### src/rtl/udc_pkg.sv
// Shared definitions for the up_down_counter target-seeking sequencer.
//   - FSM state encoding (S_IDLE, S_SEEK, S_DONE, S_ERR)
//   - default counter width
//   - direction encoding used by the direction selector
package udc_pkg;

   localparam int unsigned UDC_WIDTH_DEF = 4;

   typedef enum logic [1:0] {
      S_IDLE = 2'd0,
      S_SEEK = 2'd1,
      S_DONE = 2'd2,
      S_ERR  = 2'd3
   } state_t;

   localparam logic DIR_UP   = 1'b1;
   localparam logic DIR_DOWN = 1'b0;

endpackage : udc_pkg

### src/rtl/udc_dir_sel.sv
// Combinational direction selector for the counter sequencer.
// Ports:
//   count_in  [WIDTH]  current counter value
//   target    [WIDTH]  captured target value
//   need_step [1]      counter has not yet reached target
//   dir_up    [1]      DIR_UP to increment, DIR_DOWN to decrement
module udc_dir_sel
   import udc_pkg::*;
#(
   parameter int unsigned WIDTH    = UDC_WIDTH_DEF,
   parameter int unsigned SHORTEST = 1
)(
   input  logic [WIDTH-1:0] count_in,
   input  logic [WIDTH-1:0] target,
   output logic             need_step,
   output logic             dir_up
);

   // Half the modular range; a distance equal to it resolves towards up.
   localparam logic [WIDTH-1:0] HALF = {1'b1, {(WIDTH-1){1'b0}}};

   logic [WIDTH-1:0] w_dist_up;

   assign w_dist_up = target - count_in;
   assign need_step = (count_in != target);

   generate
      if (SHORTEST != 0) begin : g_shortest
         assign dir_up = (w_dist_up <= HALF) ? DIR_UP : DIR_DOWN;
      end else begin : g_linear
         assign dir_up = (target > count_in) ? DIR_UP : DIR_DOWN;
      end
   endgenerate

endmodule : udc_dir_sel

### src/rtl/up_down_counter_seq.sv
// Target-seeking sequencer: accepts a target over valid/ready and strobes the
// attached up_down_counter one step per clock until count_in equals the target.
// Ports:
//   clk, rst_n            clock, asynchronous active-low reset
//   cmd_valid/cmd_ready   command handshake (ready only while idle)
//   cmd_target [WIDTH]    target count, captured on accept
//   cmd_abort             cancels an in-progress seek
//   count_in   [WIDTH]    registered counter output
//   up, down              combinational counter strobes
//   busy                  seek in progress
//   done, err             one-cycle completion / step-budget-exhausted pulses
//   steps      [WIDTH+2]  strobes issued by the current/last command
module up_down_counter_seq
   import udc_pkg::*;
#(
   parameter int unsigned WIDTH     = UDC_WIDTH_DEF,
   parameter int unsigned SHORTEST  = 1,
   parameter int unsigned MAX_STEPS = 20
)(
   input  logic               clk,
   input  logic               rst_n,
   input  logic               cmd_valid,
   output logic               cmd_ready,
   input  logic [WIDTH-1:0]   cmd_target,
   input  logic               cmd_abort,
   input  logic [WIDTH-1:0]   count_in,
   output logic               up,
   output logic               down,
   output logic               busy,
   output logic               done,
   output logic               err,
   output logic [WIDTH+1:0]   steps
);

   localparam int unsigned    SW       = WIDTH + 2;
   localparam logic [SW-1:0]  STEP_MAX = SW'(MAX_STEPS);
   localparam logic [SW-1:0]  STEP_SAT = '1;

   state_t            r_state;
   state_t            w_next;
   logic [WIDTH-1:0]  r_target;
   logic [SW-1:0]     r_steps;
   logic              r_ready;
   logic              r_busy;
   logic              r_done;
   logic              r_err;
   logic              w_need_step;
   logic              w_dir_up;
   logic              w_accept;
   logic              w_budget_ok;
   logic              w_step;

   udc_dir_sel #(
      .WIDTH    (WIDTH),
      .SHORTEST (SHORTEST)
   ) u_dir_sel (
      .count_in  (count_in),
      .target    (r_target),
      .need_step (w_need_step),
      .dir_up    (w_dir_up)
   );

   assign w_accept    = cmd_valid && r_ready;
   assign w_budget_ok = (r_steps < STEP_MAX);

   // State register
   always_ff @(posedge clk or negedge rst_n) begin
      if (!rst_n) begin
         r_state <= S_IDLE;
      end else begin
         r_state <= w_next;
      end
   end

   // Next-state logic; abort wins over arrival so an aborted seek never reports done
   always_comb begin
      w_next = r_state;
      unique case (r_state)
         S_IDLE: begin
            if (w_accept) w_next = S_SEEK;
         end
         S_SEEK: begin
            if (cmd_abort)         w_next = S_IDLE;
            else if (!w_need_step) w_next = S_DONE;
            else if (!w_budget_ok) w_next = S_ERR;
         end
         S_DONE:  w_next = S_IDLE;
         S_ERR:   w_next = S_IDLE;
         default: w_next = S_IDLE;
      endcase
   end

   // Combinational strobes; abort drops them in the same cycle
   always_comb begin
      w_step = 1'b0;
      up     = 1'b0;
      down   = 1'b0;
      if (r_state == S_SEEK && w_need_step && !cmd_abort && w_budget_ok) begin
         w_step = 1'b1;
         up     = (w_dir_up == DIR_UP);
         down   = (w_dir_up == DIR_DOWN);
      end
   end

   // Registered status outputs, decoded from the next state so they align with it
   always_ff @(posedge clk or negedge rst_n) begin
      if (!rst_n) begin
         r_ready <= 1'b0;
         r_busy  <= 1'b0;
         r_done  <= 1'b0;
         r_err   <= 1'b0;
      end else begin
         r_ready <= (w_next == S_IDLE);
         r_busy  <= (w_next == S_SEEK);
         r_done  <= (w_next == S_DONE);
         r_err   <= (w_next == S_ERR);
      end
   end

   // Target capture and saturating step counter (held until the next accept)
   always_ff @(posedge clk or negedge rst_n) begin
      if (!rst_n) begin
         r_target <= '0;
         r_steps  <= '0;
      end else if (w_accept) begin
         r_target <= cmd_target;
         r_steps  <= '0;
      end else if (w_step && r_steps != STEP_SAT) begin
         r_steps  <= r_steps + SW'(1);
      end
   end

   assign cmd_ready = r_ready;
   assign busy      = r_busy;
   assign done      = r_done;
   assign err       = r_err;
   assign steps     = r_steps;

endmodule : up_down_counter_seq
### config.mk
export PLATFORM = ihp-sg13g2
export DESIGN_NAME = up_down_counter_seq
export DESIGN_NICKNAME = d
export VERILOG_FILES = /design/src/rtl/udc_pkg.sv /design/src/rtl/udc_dir_sel.sv /design/src/rtl/up_down_counter_seq.sv
export SDC_FILE = /design/constraint.sdc
export NUM_CORES = 1
export LEC_CHECK = 0
export BUFFER_PORTS_ARGS = -buffer_cell sg13g2_buf_4
export CORE_AREA = 18 18 81 84
export CTS_BUF_LIST = sg13g2_buf_2
export CTS_CLUSTER_DIAMETER = 50
export CTS_CLUSTER_SIZE = 8
export DETAILED_ROUTE_END_ITERATION = 10
export DIE_AREA = 0 0 99 102
export GPL_ROUTABILITY_DRIVEN = 0
export HOLD_SLACK_MARGIN = 0.15
export SLEW_MARGIN = 15
export SYNTH_ARGS = -nofsm -noshare
export SYNTH_HDL_FRONTEND = slang
export SYNTH_SLANG_ARGS = --single-unit
### constraint.sdc
create_clock -name clk -period 1.1 [get_ports clk]
set_input_delay 0.22 -clock clk [delete_from_list [all_inputs] [get_ports clk]]
set_output_delay 0.22 -clock clk [all_outputs]
set_load 0.03 [all_outputs]
==> results.sh, run 1 <==
export IMPL_p_per_area_nw_per_um2=982.3
export IMPL_utilization=0.4891
export IMPL_avgSynthCellArea_um2=18.85
export IMPL_synth_flop_cell="dfrbpq_1"
export IMPL_pre_cts_ws_ps=-65.56
export IMPL_finalSetupViolations=6
export IMPL_finalClockSkew_ps=3.051
export IMPL_dp_cells=111
export IMPL_grt_pass1_vias=677
export IMPL_track_usage=0.03901
export IMPL_synth_net_count=87
export IMPL_synthCells=75
export IMPL_drc=0
export IMPL_hold_viol_final=0
export IMPL_ant_nets=0
export IMPL_crit_arrival_ps=1060
export IMPL_reg2reg_slack_ps=-60
export IMPL_violations="setup timing"
export IMPL_wl_metal4_um=21
export IMPL_setup_tns_ps=-481.2
export IMPL_grt_max_degree=9
export IMPL_synthTopCellsByArea="dfrbpq_1, mux2_1, xor2_1, a21oi_1, and2_1"
export IMPL_fin_cells=120
export IMPL_yosys_warnings=1
export IMPL_hpwl_mm=2.031
export IMPL_rsz0062_at_grt="yes"
export IMPL_yosysSeqAreaShare=0.5546
export IMPL_dieArea_um2=10100
export IMPL_yosys_area_top_type="dfrbpq_1"
export IMPL_multi_input_area_um2=607.8
export IMPL_die_h_um=102
export IMPL_criticalPathCategory="reg -> out"
export IMPL_boundaryPins=24
export IMPL_holdCritStartpoint="cmd_valid"
export IMPL_irDropWorstVdd_v=0.008504
export IMPL_drt_wl_total_mm=2.554
export IMPL_end_kind="primary output"
export IMPL_num_rows=17
export IMPL_nets=134
export IMPL_grt_pass1_wl_mm=4.118
export IMPL_tightest_slew_ps=216.4
export IMPL_maxCapViolations=0
export IMPL_cts_hold_buffers=0
export IMPL_cts_root_buffer="buf_2"
export IMPL_timing_fmax_mhz=783.9
export IMPL_r2r_start="r_target[0]"
export IMPL_yosys_top_cells_count="dfrbpq_1, inv_1, nor2_1"
export IMPL_p_leak_nw=139.1
export IMPL_dieWidth_um=99
export IMPL_grt_antenna_before_repair=0
export IMPL_clk_path_buf_depth=2
export IMPL_start_util=0.3525
export IMPL_dr_first_iter_drc_count=31
export IMPL_port_buffers=23
export IMPL_status="finished with violations"
export IMPL_cp_required_ps=880
export IMPL_post_drt_wl_per_cell_um=21.28
export IMPL_clk_pin_slew_ps=50
export IMPL_seq_area_um2=787.5
export IMPL_synth_top_area_share=0.5546
export IMPL_crit_fanout=3
export IMPL_r2r_end="steps[2]"
export IMPL_max_slew_margin=0.9137
export IMPL_via_count=655
export IMPL_fin_crit_sh=1.160
export IMPL_area_delta_synth_final_pct=38.77
export IMPL_cts_max_level=2
export IMPL_hold_depth=2
export IMPL_yosysUniqueCellTypes=20
export IMPL_min_to="steps[1]"
export IMPL_gr_total_overflow=0
export IMPL_drv_slew=0
export IMPL_route_metal3_wl_um=949
export IMPL_syn_cell_area_um2=1413
export IMPL_fill_cells=239
export IMPL_final_min_clock_period_ps=1276
export IMPL_drv_fanout=0
export IMPL_taps=0
export IMPL_worst_hold_path_type="in -> reg"
export IMPL_clock_sinks=16
export IMPL_timing_final_ws_setup_ps=-175.8
export IMPL_cts_buffers=5
export IMPL_core_area_um2=4010
export IMPL_dr_pass1_iters=4
export IMPL_synth_most_common_cell="dfrbpq_1"
export IMPL_r2r_cells=7
export IMPL_metal2_length_mm=1.583
export IMPL_hold_ws_ps=207.2
export IMPL_via_per_inst=5.458
export IMPL_drive_above_1_share=0.3417
export IMPL_worstSkewPairLatency_ps=180
export IMPL_tritoncts="done"
export IMPL_synth_seq_cells=16
export IMPL_startpoint_type="flop"
export IMPL_num_antenna_cells=0
## per-stage QoR
| stage | total power [W] | instance area (um^2) |
|---|---|---|
| final | 0.001927 | 1961 |
| after global routing | 0.002038 | 1961 |
| after global placement | 0.001655 | 1847 |
| after CTS | 0.001929 | 1945 |
| after detailed placement | 0.001670 | 1847 |
| after floorplan | 0.001440 | 1417 |
## kinds of logic after synthesis
logic type             after synthesis  synth area share
AND/OR/NAND/NOR                     29            0.1977
flip-flops                          16            0.5546
AO/OA/AOI/OAI                       11           0.07956
buffers and inverters                7           0.02824
XOR/XNOR                             6           0.06162
multiplexers                         6           0.07831
## cells in the final DEF, fill, tap and decap left out, types with 2 or more instances in the layout
master    instances
a21oi_1           5
a221oi_1          2
and2_1            5
buf_1            15
buf_2             8
buf_4            21
buf_8             2
dfrbpq_1         14
dfrbpq_2          2
inv_1             6
mux2_1            5
nand2_1           5
nand2b_1          4
nor2_1            5
nor3_1            2
nor3_2            2
nor4_2            2
o21ai_1           3
xor2_1            5
## how the worst max path moves through the flow
stage,cells past startpoint,end,startpoint
after global routing,7,up,r_target[0]
after CTS,6,up,r_target[0]
after floorplan,4,up,steps[2]
after global placement,7,up,count_in[0]
final,6,up,r_target[0]
after detailed placement,7,up,count_in[0]
## per-layer routing
layer | share of wire | track usage
Metal2 | 0.62 | 0.1119
Metal3 | 0.37 | 0.05054
Metal4 | 0.0082 | 0
Metal5 | 0 | 0
## worst max-delay path, cell delays in order (launching register included)
cell      delay, ps
dfrbpq_2        190
nand2b_1         90
a221oi_1        150
a221oi_1         80
mux2_1          170
and2_1          110
buf_8            80
## power by group
| part | internal [W] | switching [W] |
|---|---|---|
| Combinational | 0.000338 | 0.000301 |
| Clock | 0.0000896 | 0.000120 |
| Sequential | 0.000997 | 0.0000808 |
| Total | 0.00142 | 0.000502 |
## timing repair
| action | 4_1_cts | 5_1_grt |
|---|---|---|
| resized for setup | 5 | 4 |
| pin swaps | 6 | 7 |
| setup buffers | 4 | 1 |
| setup endpoints to repair | 3 | 10 |
## area by class of cell
type                    count  area share
multi-input cells          52      0.3099
inverters                   6     0.01665
repair buffers             41      0.2488
clock buffers               5     0.02313
flip-flops and latches     16      0.4015
## registers in the layout, indices dropped and copies added, names as in the netlist
register,flops
busy,1
r_target,4
done,1
steps,6
r_state,2
err,1
cmd_ready,1
(Power assumes the default switching activity.)
==> inputs of run 2 (changes only) <==
- PLACE_DENSITY_LB_ADDON: not set -> 0.15
==> results.sh, run 2 (synthesized netlist as in run 1, its figures left out) <==
export IMPL_tightest_slew_ps=219.1
export IMPL_gr_total_overflow=0
export IMPL_seq_area_um2=787.5
export IMPL_boundaryPins=24
export IMPL_gr_usage_metal4=0
export IMPL_start_util=0.3525
export IMPL_cts_root_buffer="buf_2"
export IMPL_clk_pin_slew_ps=50
export IMPL_drv_fanout=0
export IMPL_fill_cells=236
export IMPL_port_buffers=23
export IMPL_final_min_clock_period_ps=1281
export IMPL_route_metal3_wl_mm=1.150
export IMPL_taps=0
export IMPL_drc=0
export IMPL_crit_top_cell="buf_1"
export IMPL_slowest_stage="dfrbpq_2"
export IMPL_busiest_layer="Metal2"
export IMPL_startpoint_type="flop"
export IMPL_ant_nets=0
export IMPL_drive_above_1_share=0.3689
export IMPL_core_area_um2=4010
export IMPL_area_delta_synth_final_pct=41.72
export IMPL_dieArea_um2=10100
export IMPL_utilization=0.4995
export IMPL_finalSetupViolations=6
export IMPL_num_rows=17
export IMPL_p_per_area_nw_per_um2=984.1
export IMPL_p_leak_nw=139.2
export IMPL_largest_reg_flops=6
export IMPL_grt_max_degree=9
export IMPL_max_stage_delay_ps=190
export IMPL_criticalPathCategory="reg -> out"
export IMPL_hold_ws_ps=212.9
export IMPL_hold_viol_final=0
export IMPL_finalClockSkew_ps=4.402
export IMPL_crit_path_cell_trace="buf_1 -> xor2_1 -> buf_1 -> nor4_2 -> or3_2 -> nor2_2 -> buf_8"
export IMPL_critical_path_buf_inv_count=3
export IMPL_timing_final_ws_setup_ps=-181.3
export IMPL_maxCapViolations=0
export IMPL_worst_hold_path_type="in -> reg"
export IMPL_metal3_usage=0.06838
export IMPL_post_drt_wl_per_cell_um=22.00
export IMPL_crit_arrival_ps=1060
export IMPL_num_antenna_cells=0
export IMPL_dr_pass1_iters=4
export IMPL_end_kind="primary output"
export IMPL_dr_first_iter_drc_count=15
export IMPL_rsz0062_at_grt="yes"
export IMPL_wl_metal4_um=9
export IMPL_finalInstanceArea_um2=2003
export IMPL_via_count=639
export IMPL_clk_path_buf_depth=2
export IMPL_hpwl_mm=2.155
export IMPL_max_slew_margin=0.9126
export IMPL_cp_top_family="simple AND/OR/NAND/NOR gates"
export IMPL_metal2_length_mm=1.524
export IMPL_cp_required_ps=880
export IMPL_grt_pass1_vias=673
export IMPL_die_h_um=102
export IMPL_dieWidth_um=99
export IMPL_placedInstanceArea_um2=1860
export IMPL_via_per_inst=5.238
export IMPL_cts_buffers=5
export IMPL_clock_sinks=16
export IMPL_worstSkewPairLatency_ps=180
export IMPL_violations="setup timing"
export IMPL_grt_antenna_before_repair=0
export IMPL_nets=136
export IMPL_drt_wl_total_mm=2.684
export IMPL_cts_max_level=2
export IMPL_crit_fanout=3
export IMPL_drv_slew=0
export IMPL_final_cell_mix="buf_4, dfrbpq_1, buf_1, buf_2, inv_1"
export IMPL_track_usage=0.03995
export IMPL_final_common_cell="buf_4"
export IMPL_tritoncts="done"
export IMPL_status="finished with violations"
export IMPL_timing_fmax_mhz=780.5
export IMPL_multi_input_area_um2=609.6
export IMPL_fin_crit_sh=1.165
export IMPL_irDropWorstVdd_v=0.008257
export IMPL_use_metal2=0.09356
export IMPL_grt_pass1_wl_mm=4.118
[run 2: report_power, final]
| group | switching, W | total (W) | internal, W |
|---|---|---|---|
| combinational | 0.000312 | 0.000684 | 0.000372 |
| sequential | 0.0000796 | 0.00108 | 0.000997 |
| clock | 0.000121 | 0.000210 | 0.0000896 |
[run 2: stage by stage]
stage	TNS [ps]	worst slack [ps]	instances	total power [W]
2_1_floorplan	0	21.48	75	0.001440
3_3_place_gp	-161.3	-56.48	112	0.001681
3_5_place_dp	-265.4	-67.03	112	0.001689
4_1_cts	-386.9	-193.7	120	0.001942
5_1_grt	-1272	-267.2	122	0.002080
6_report	-622.9	-181.3	122	0.001971
[run 2: worst register-to-register path, stage by stage, from the launching register on]
cell and delay (ps):
dfrbpq_2 190, buf_1 70, xor2_1 120, buf_1 100, nor4_2 40, buf_2 100
nor4_2 220, xor2_1 150, and2_1 90
[run 2: area by class of cell]
class / count / area share
flip-flops and latches: 16 / 0.3931
multi-input cells: 52 / 0.3043
repair buffers: 43 / 0.2636
clock buffers: 5 / 0.02264
inverters: 6 / 0.01630
[run 2: repair_timing]
| item | in CTS | in global routing |
|---|---|---|
| setup endpoints to repair | 3 | 10 |
| gates resized for setup | 5 | 8 |
| hold endpoints to repair | 0 | 0 |
| pin swaps | 5 | 9 |
| setup buffers | 3 | 3 |
| hold buffers | 0 | 0 |
[run 2: per-layer routing]
metal   up-vias  part of all wire
Metal5        -                 0
Metal4        0            0.0034
Metal3        2              0.43
Metal2      275              0.57
Metal1      362                 -
[run 2: worst paths after layout]
check / from / to / slack [ps] / cells after the start
min reg2reg: r_state[1] / r_state[0] / 280 / 1
max in group asynchronous: rst_n / steps[5] / 620 / 2
max: r_target[0] / down / -180 / 7
min: cmd_valid / steps[1] / 210 / 2
min in group asynchronous: rst_n / r_state[1] / 450 / 2
max reg2reg: r_target[0] / steps[2] / -100 / 8
==> inputs of run 3 (changes only) <==
- CORE_AREA: 18 18 81 84 -> 18 18 95 98
- DIE_AREA: 0 0 99 102 -> 0 0 113 116
==> results.sh, run 3 (synthesized netlist as in run 1, its figures left out) <==
export IMPL_status="finished with violations"
export IMPL_violations="setup timing"
export IMPL_drv_fanout=0
export IMPL_cts_root_buffer="buf_2"
export IMPL_die_h_um=116
export IMPL_grt_antenna_before_repair=0
export IMPL_finalPower_w=0.001945
export IMPL_r2r_cells=7
export IMPL_cts_buffers=5
export IMPL_fin_cells=124
export IMPL_nets=138
export IMPL_track_usage=0.03210
export IMPL_worst_hold_path_type="in -> reg"
export IMPL_core_area_um2=5770
export IMPL_grt_pass1_vias=702
export IMPL_area_delta_synth_final_pct=40.95
export IMPL_cts_hold_buffers=0
export IMPL_drt_wl_total_mm=2.832
export IMPL_finalClockSkew_ps=12.05
export IMPL_worstSkewPairLatency_ps=190
export IMPL_dr_pass1_iters=4
export IMPL_tightest_slew_ps=240.2
export IMPL_via_per_inst=5.137
export IMPL_r2r_start="r_target[2]"
export IMPL_start_util=0.2450
export IMPL_startpoint_type="flop"
export IMPL_drive_above_1_share=0.3548
export IMPL_gr_total_overflow=0
export IMPL_criticalPathCategory="reg -> out"
export IMPL_boundaryPins=24
export IMPL_crit_arrival_ps=1050
export IMPL_final_min_clock_period_ps=1269
export IMPL_max_slew_margin=0.9042
export IMPL_clk_path_buf_depth=2
export IMPL_hold_depth=2
export IMPL_ant_nets=0
export IMPL_holdCritStartpoint="cmd_valid"
export IMPL_hold_viol_final=0
export IMPL_fin_crit_sh=1.153
export IMPL_reg2reg_slack_ps=-40
export IMPL_irDropWorstVdd_v=0.003163
export IMPL_p_per_area_nw_per_um2=976.5
export IMPL_p_leak_nw=244.7
export IMPL_drc=0
export IMPL_dp_cells=116
export IMPL_maxCapViolations=0
export IMPL_grt_max_degree=9
export IMPL_setup_tns_ps=-396.4
export IMPL_utilization=0.3453
export IMPL_clock_sinks=16
export IMPL_num_antenna_cells=0
export IMPL_dr_first_iter_drc_count=18
export IMPL_tritoncts="done"
export IMPL_post_drt_wl_per_cell_um=22.84
export IMPL_crit_fanout=3
export IMPL_cts_max_level=2
export IMPL_timing_fmax_mhz=788.2
export IMPL_hold_ws_ps=199.6
export IMPL_port_buffers=23
export IMPL_rsz0062_at_grt="yes"
export IMPL_largest_reg_flops=6
export IMPL_final_common_cell="buf_4"
export IMPL_dieWidth_um=113
export IMPL_dieArea_um2=13110
export IMPL_num_rows=20
export IMPL_clk_pin_slew_ps=50
export IMPL_drv_slew=0
export IMPL_r2r_end="steps[2]"
export IMPL_timing_final_ws_setup_ps=-168.7
export IMPL_cp_required_ps=880
export IMPL_hpwl_mm=2.261
export IMPL_min_to="steps[1]"
export IMPL_via_count=637
export IMPL_finalSetupViolations=5
export IMPL_taps=0
export IMPL_end_kind="primary output"
export IMPL_final_cell_mix="buf_4, buf_1, dfrbpq_1, buf_2, inv_1"
export IMPL_grt_pass1_wl_mm=4.392
==> run 3: cell types whose count changed in the layout (fill, tap and decap cells not counted) <==
cell / before / now
nand2b_2: 0 / 1
nor2_2: 2 / 1
nor2_1: 4 / 5
nor3_1: 3 / 2
a21oi_2: 1 / 0
nand2_1: 5 / 4
nand2_2: 1 / 2
buf_1: 14 / 18
a21oi_1: 4 / 5
nand2b_1: 4 / 3
buf_8: 3 / 1
nor3_2: 1 / 2
==> run 3: layout make-up <==
class	count	area [um^2]
clock buffer	5	45.36
fill	389	3778
inverter	6	32.66
multi-input combinational	52	616.9
sequential	16	787.5
timing repair buffer	45	509.8
==> run 3: worst max-delay path: stages (launching register included) <==
cell and delay (ps):
dfrbpq_2 190, nand2b_1 100, a221oi_1 130, a221oi_1 70
mux2_1 170, and2_1 100, buf_4 110
==> run 3: where the power goes <==
part	internal, W	switching [W]
Clock	0.0000899	0.000131
Sequential	0.000997	0.0000792
Combinational	0.000338	0.000311
==> run 3: per-stage QoR <==
| step | instance area, um^2 | setup WS [ps] |
|---|---|---|
| floorplan | 1417 | 21.48 |
| global placement | 1883 | -69.24 |
| detailed placement | 1883 | -63.30 |
| CTS | 1949 | -192.6 |
| global route | 1992 | -272.2 |
| finish | 1992 | -168.7 |
==> run 3: how the worst max path moves through the flow <==
| stage | from | to | slack [ps] |
|---|---|---|---|
| global placement | count_in[0] | up | -70 |
| CTS | r_target[0] | up | -190 |
| floorplan | steps[2] | up | 20 |
| global route | r_target[0] | up | -270 |
| finish | r_target[0] | up | -170 |
| detailed placement | count_in[0] | up | -60 |
==> run 3: metal layers <==
layer	global-route usage	vias to the layer above	routed length [um]
Metal1	-	366	-
Metal2	0.07462	267	1456
Metal3	0.05542	4	1349
Metal4	0	0	26
Metal5	0	-	0
==> run 3: what timing repair did <==
| action | in CTS | in global routing |
|---|---|---|
| resized for setup | 4 | 6 |
| pin swaps | 5 | 7 |
| endpoints found under the setup margin | 7 | 8 |
| cloned | 0 | 0 |
| setup buffers | 0 | 3 |
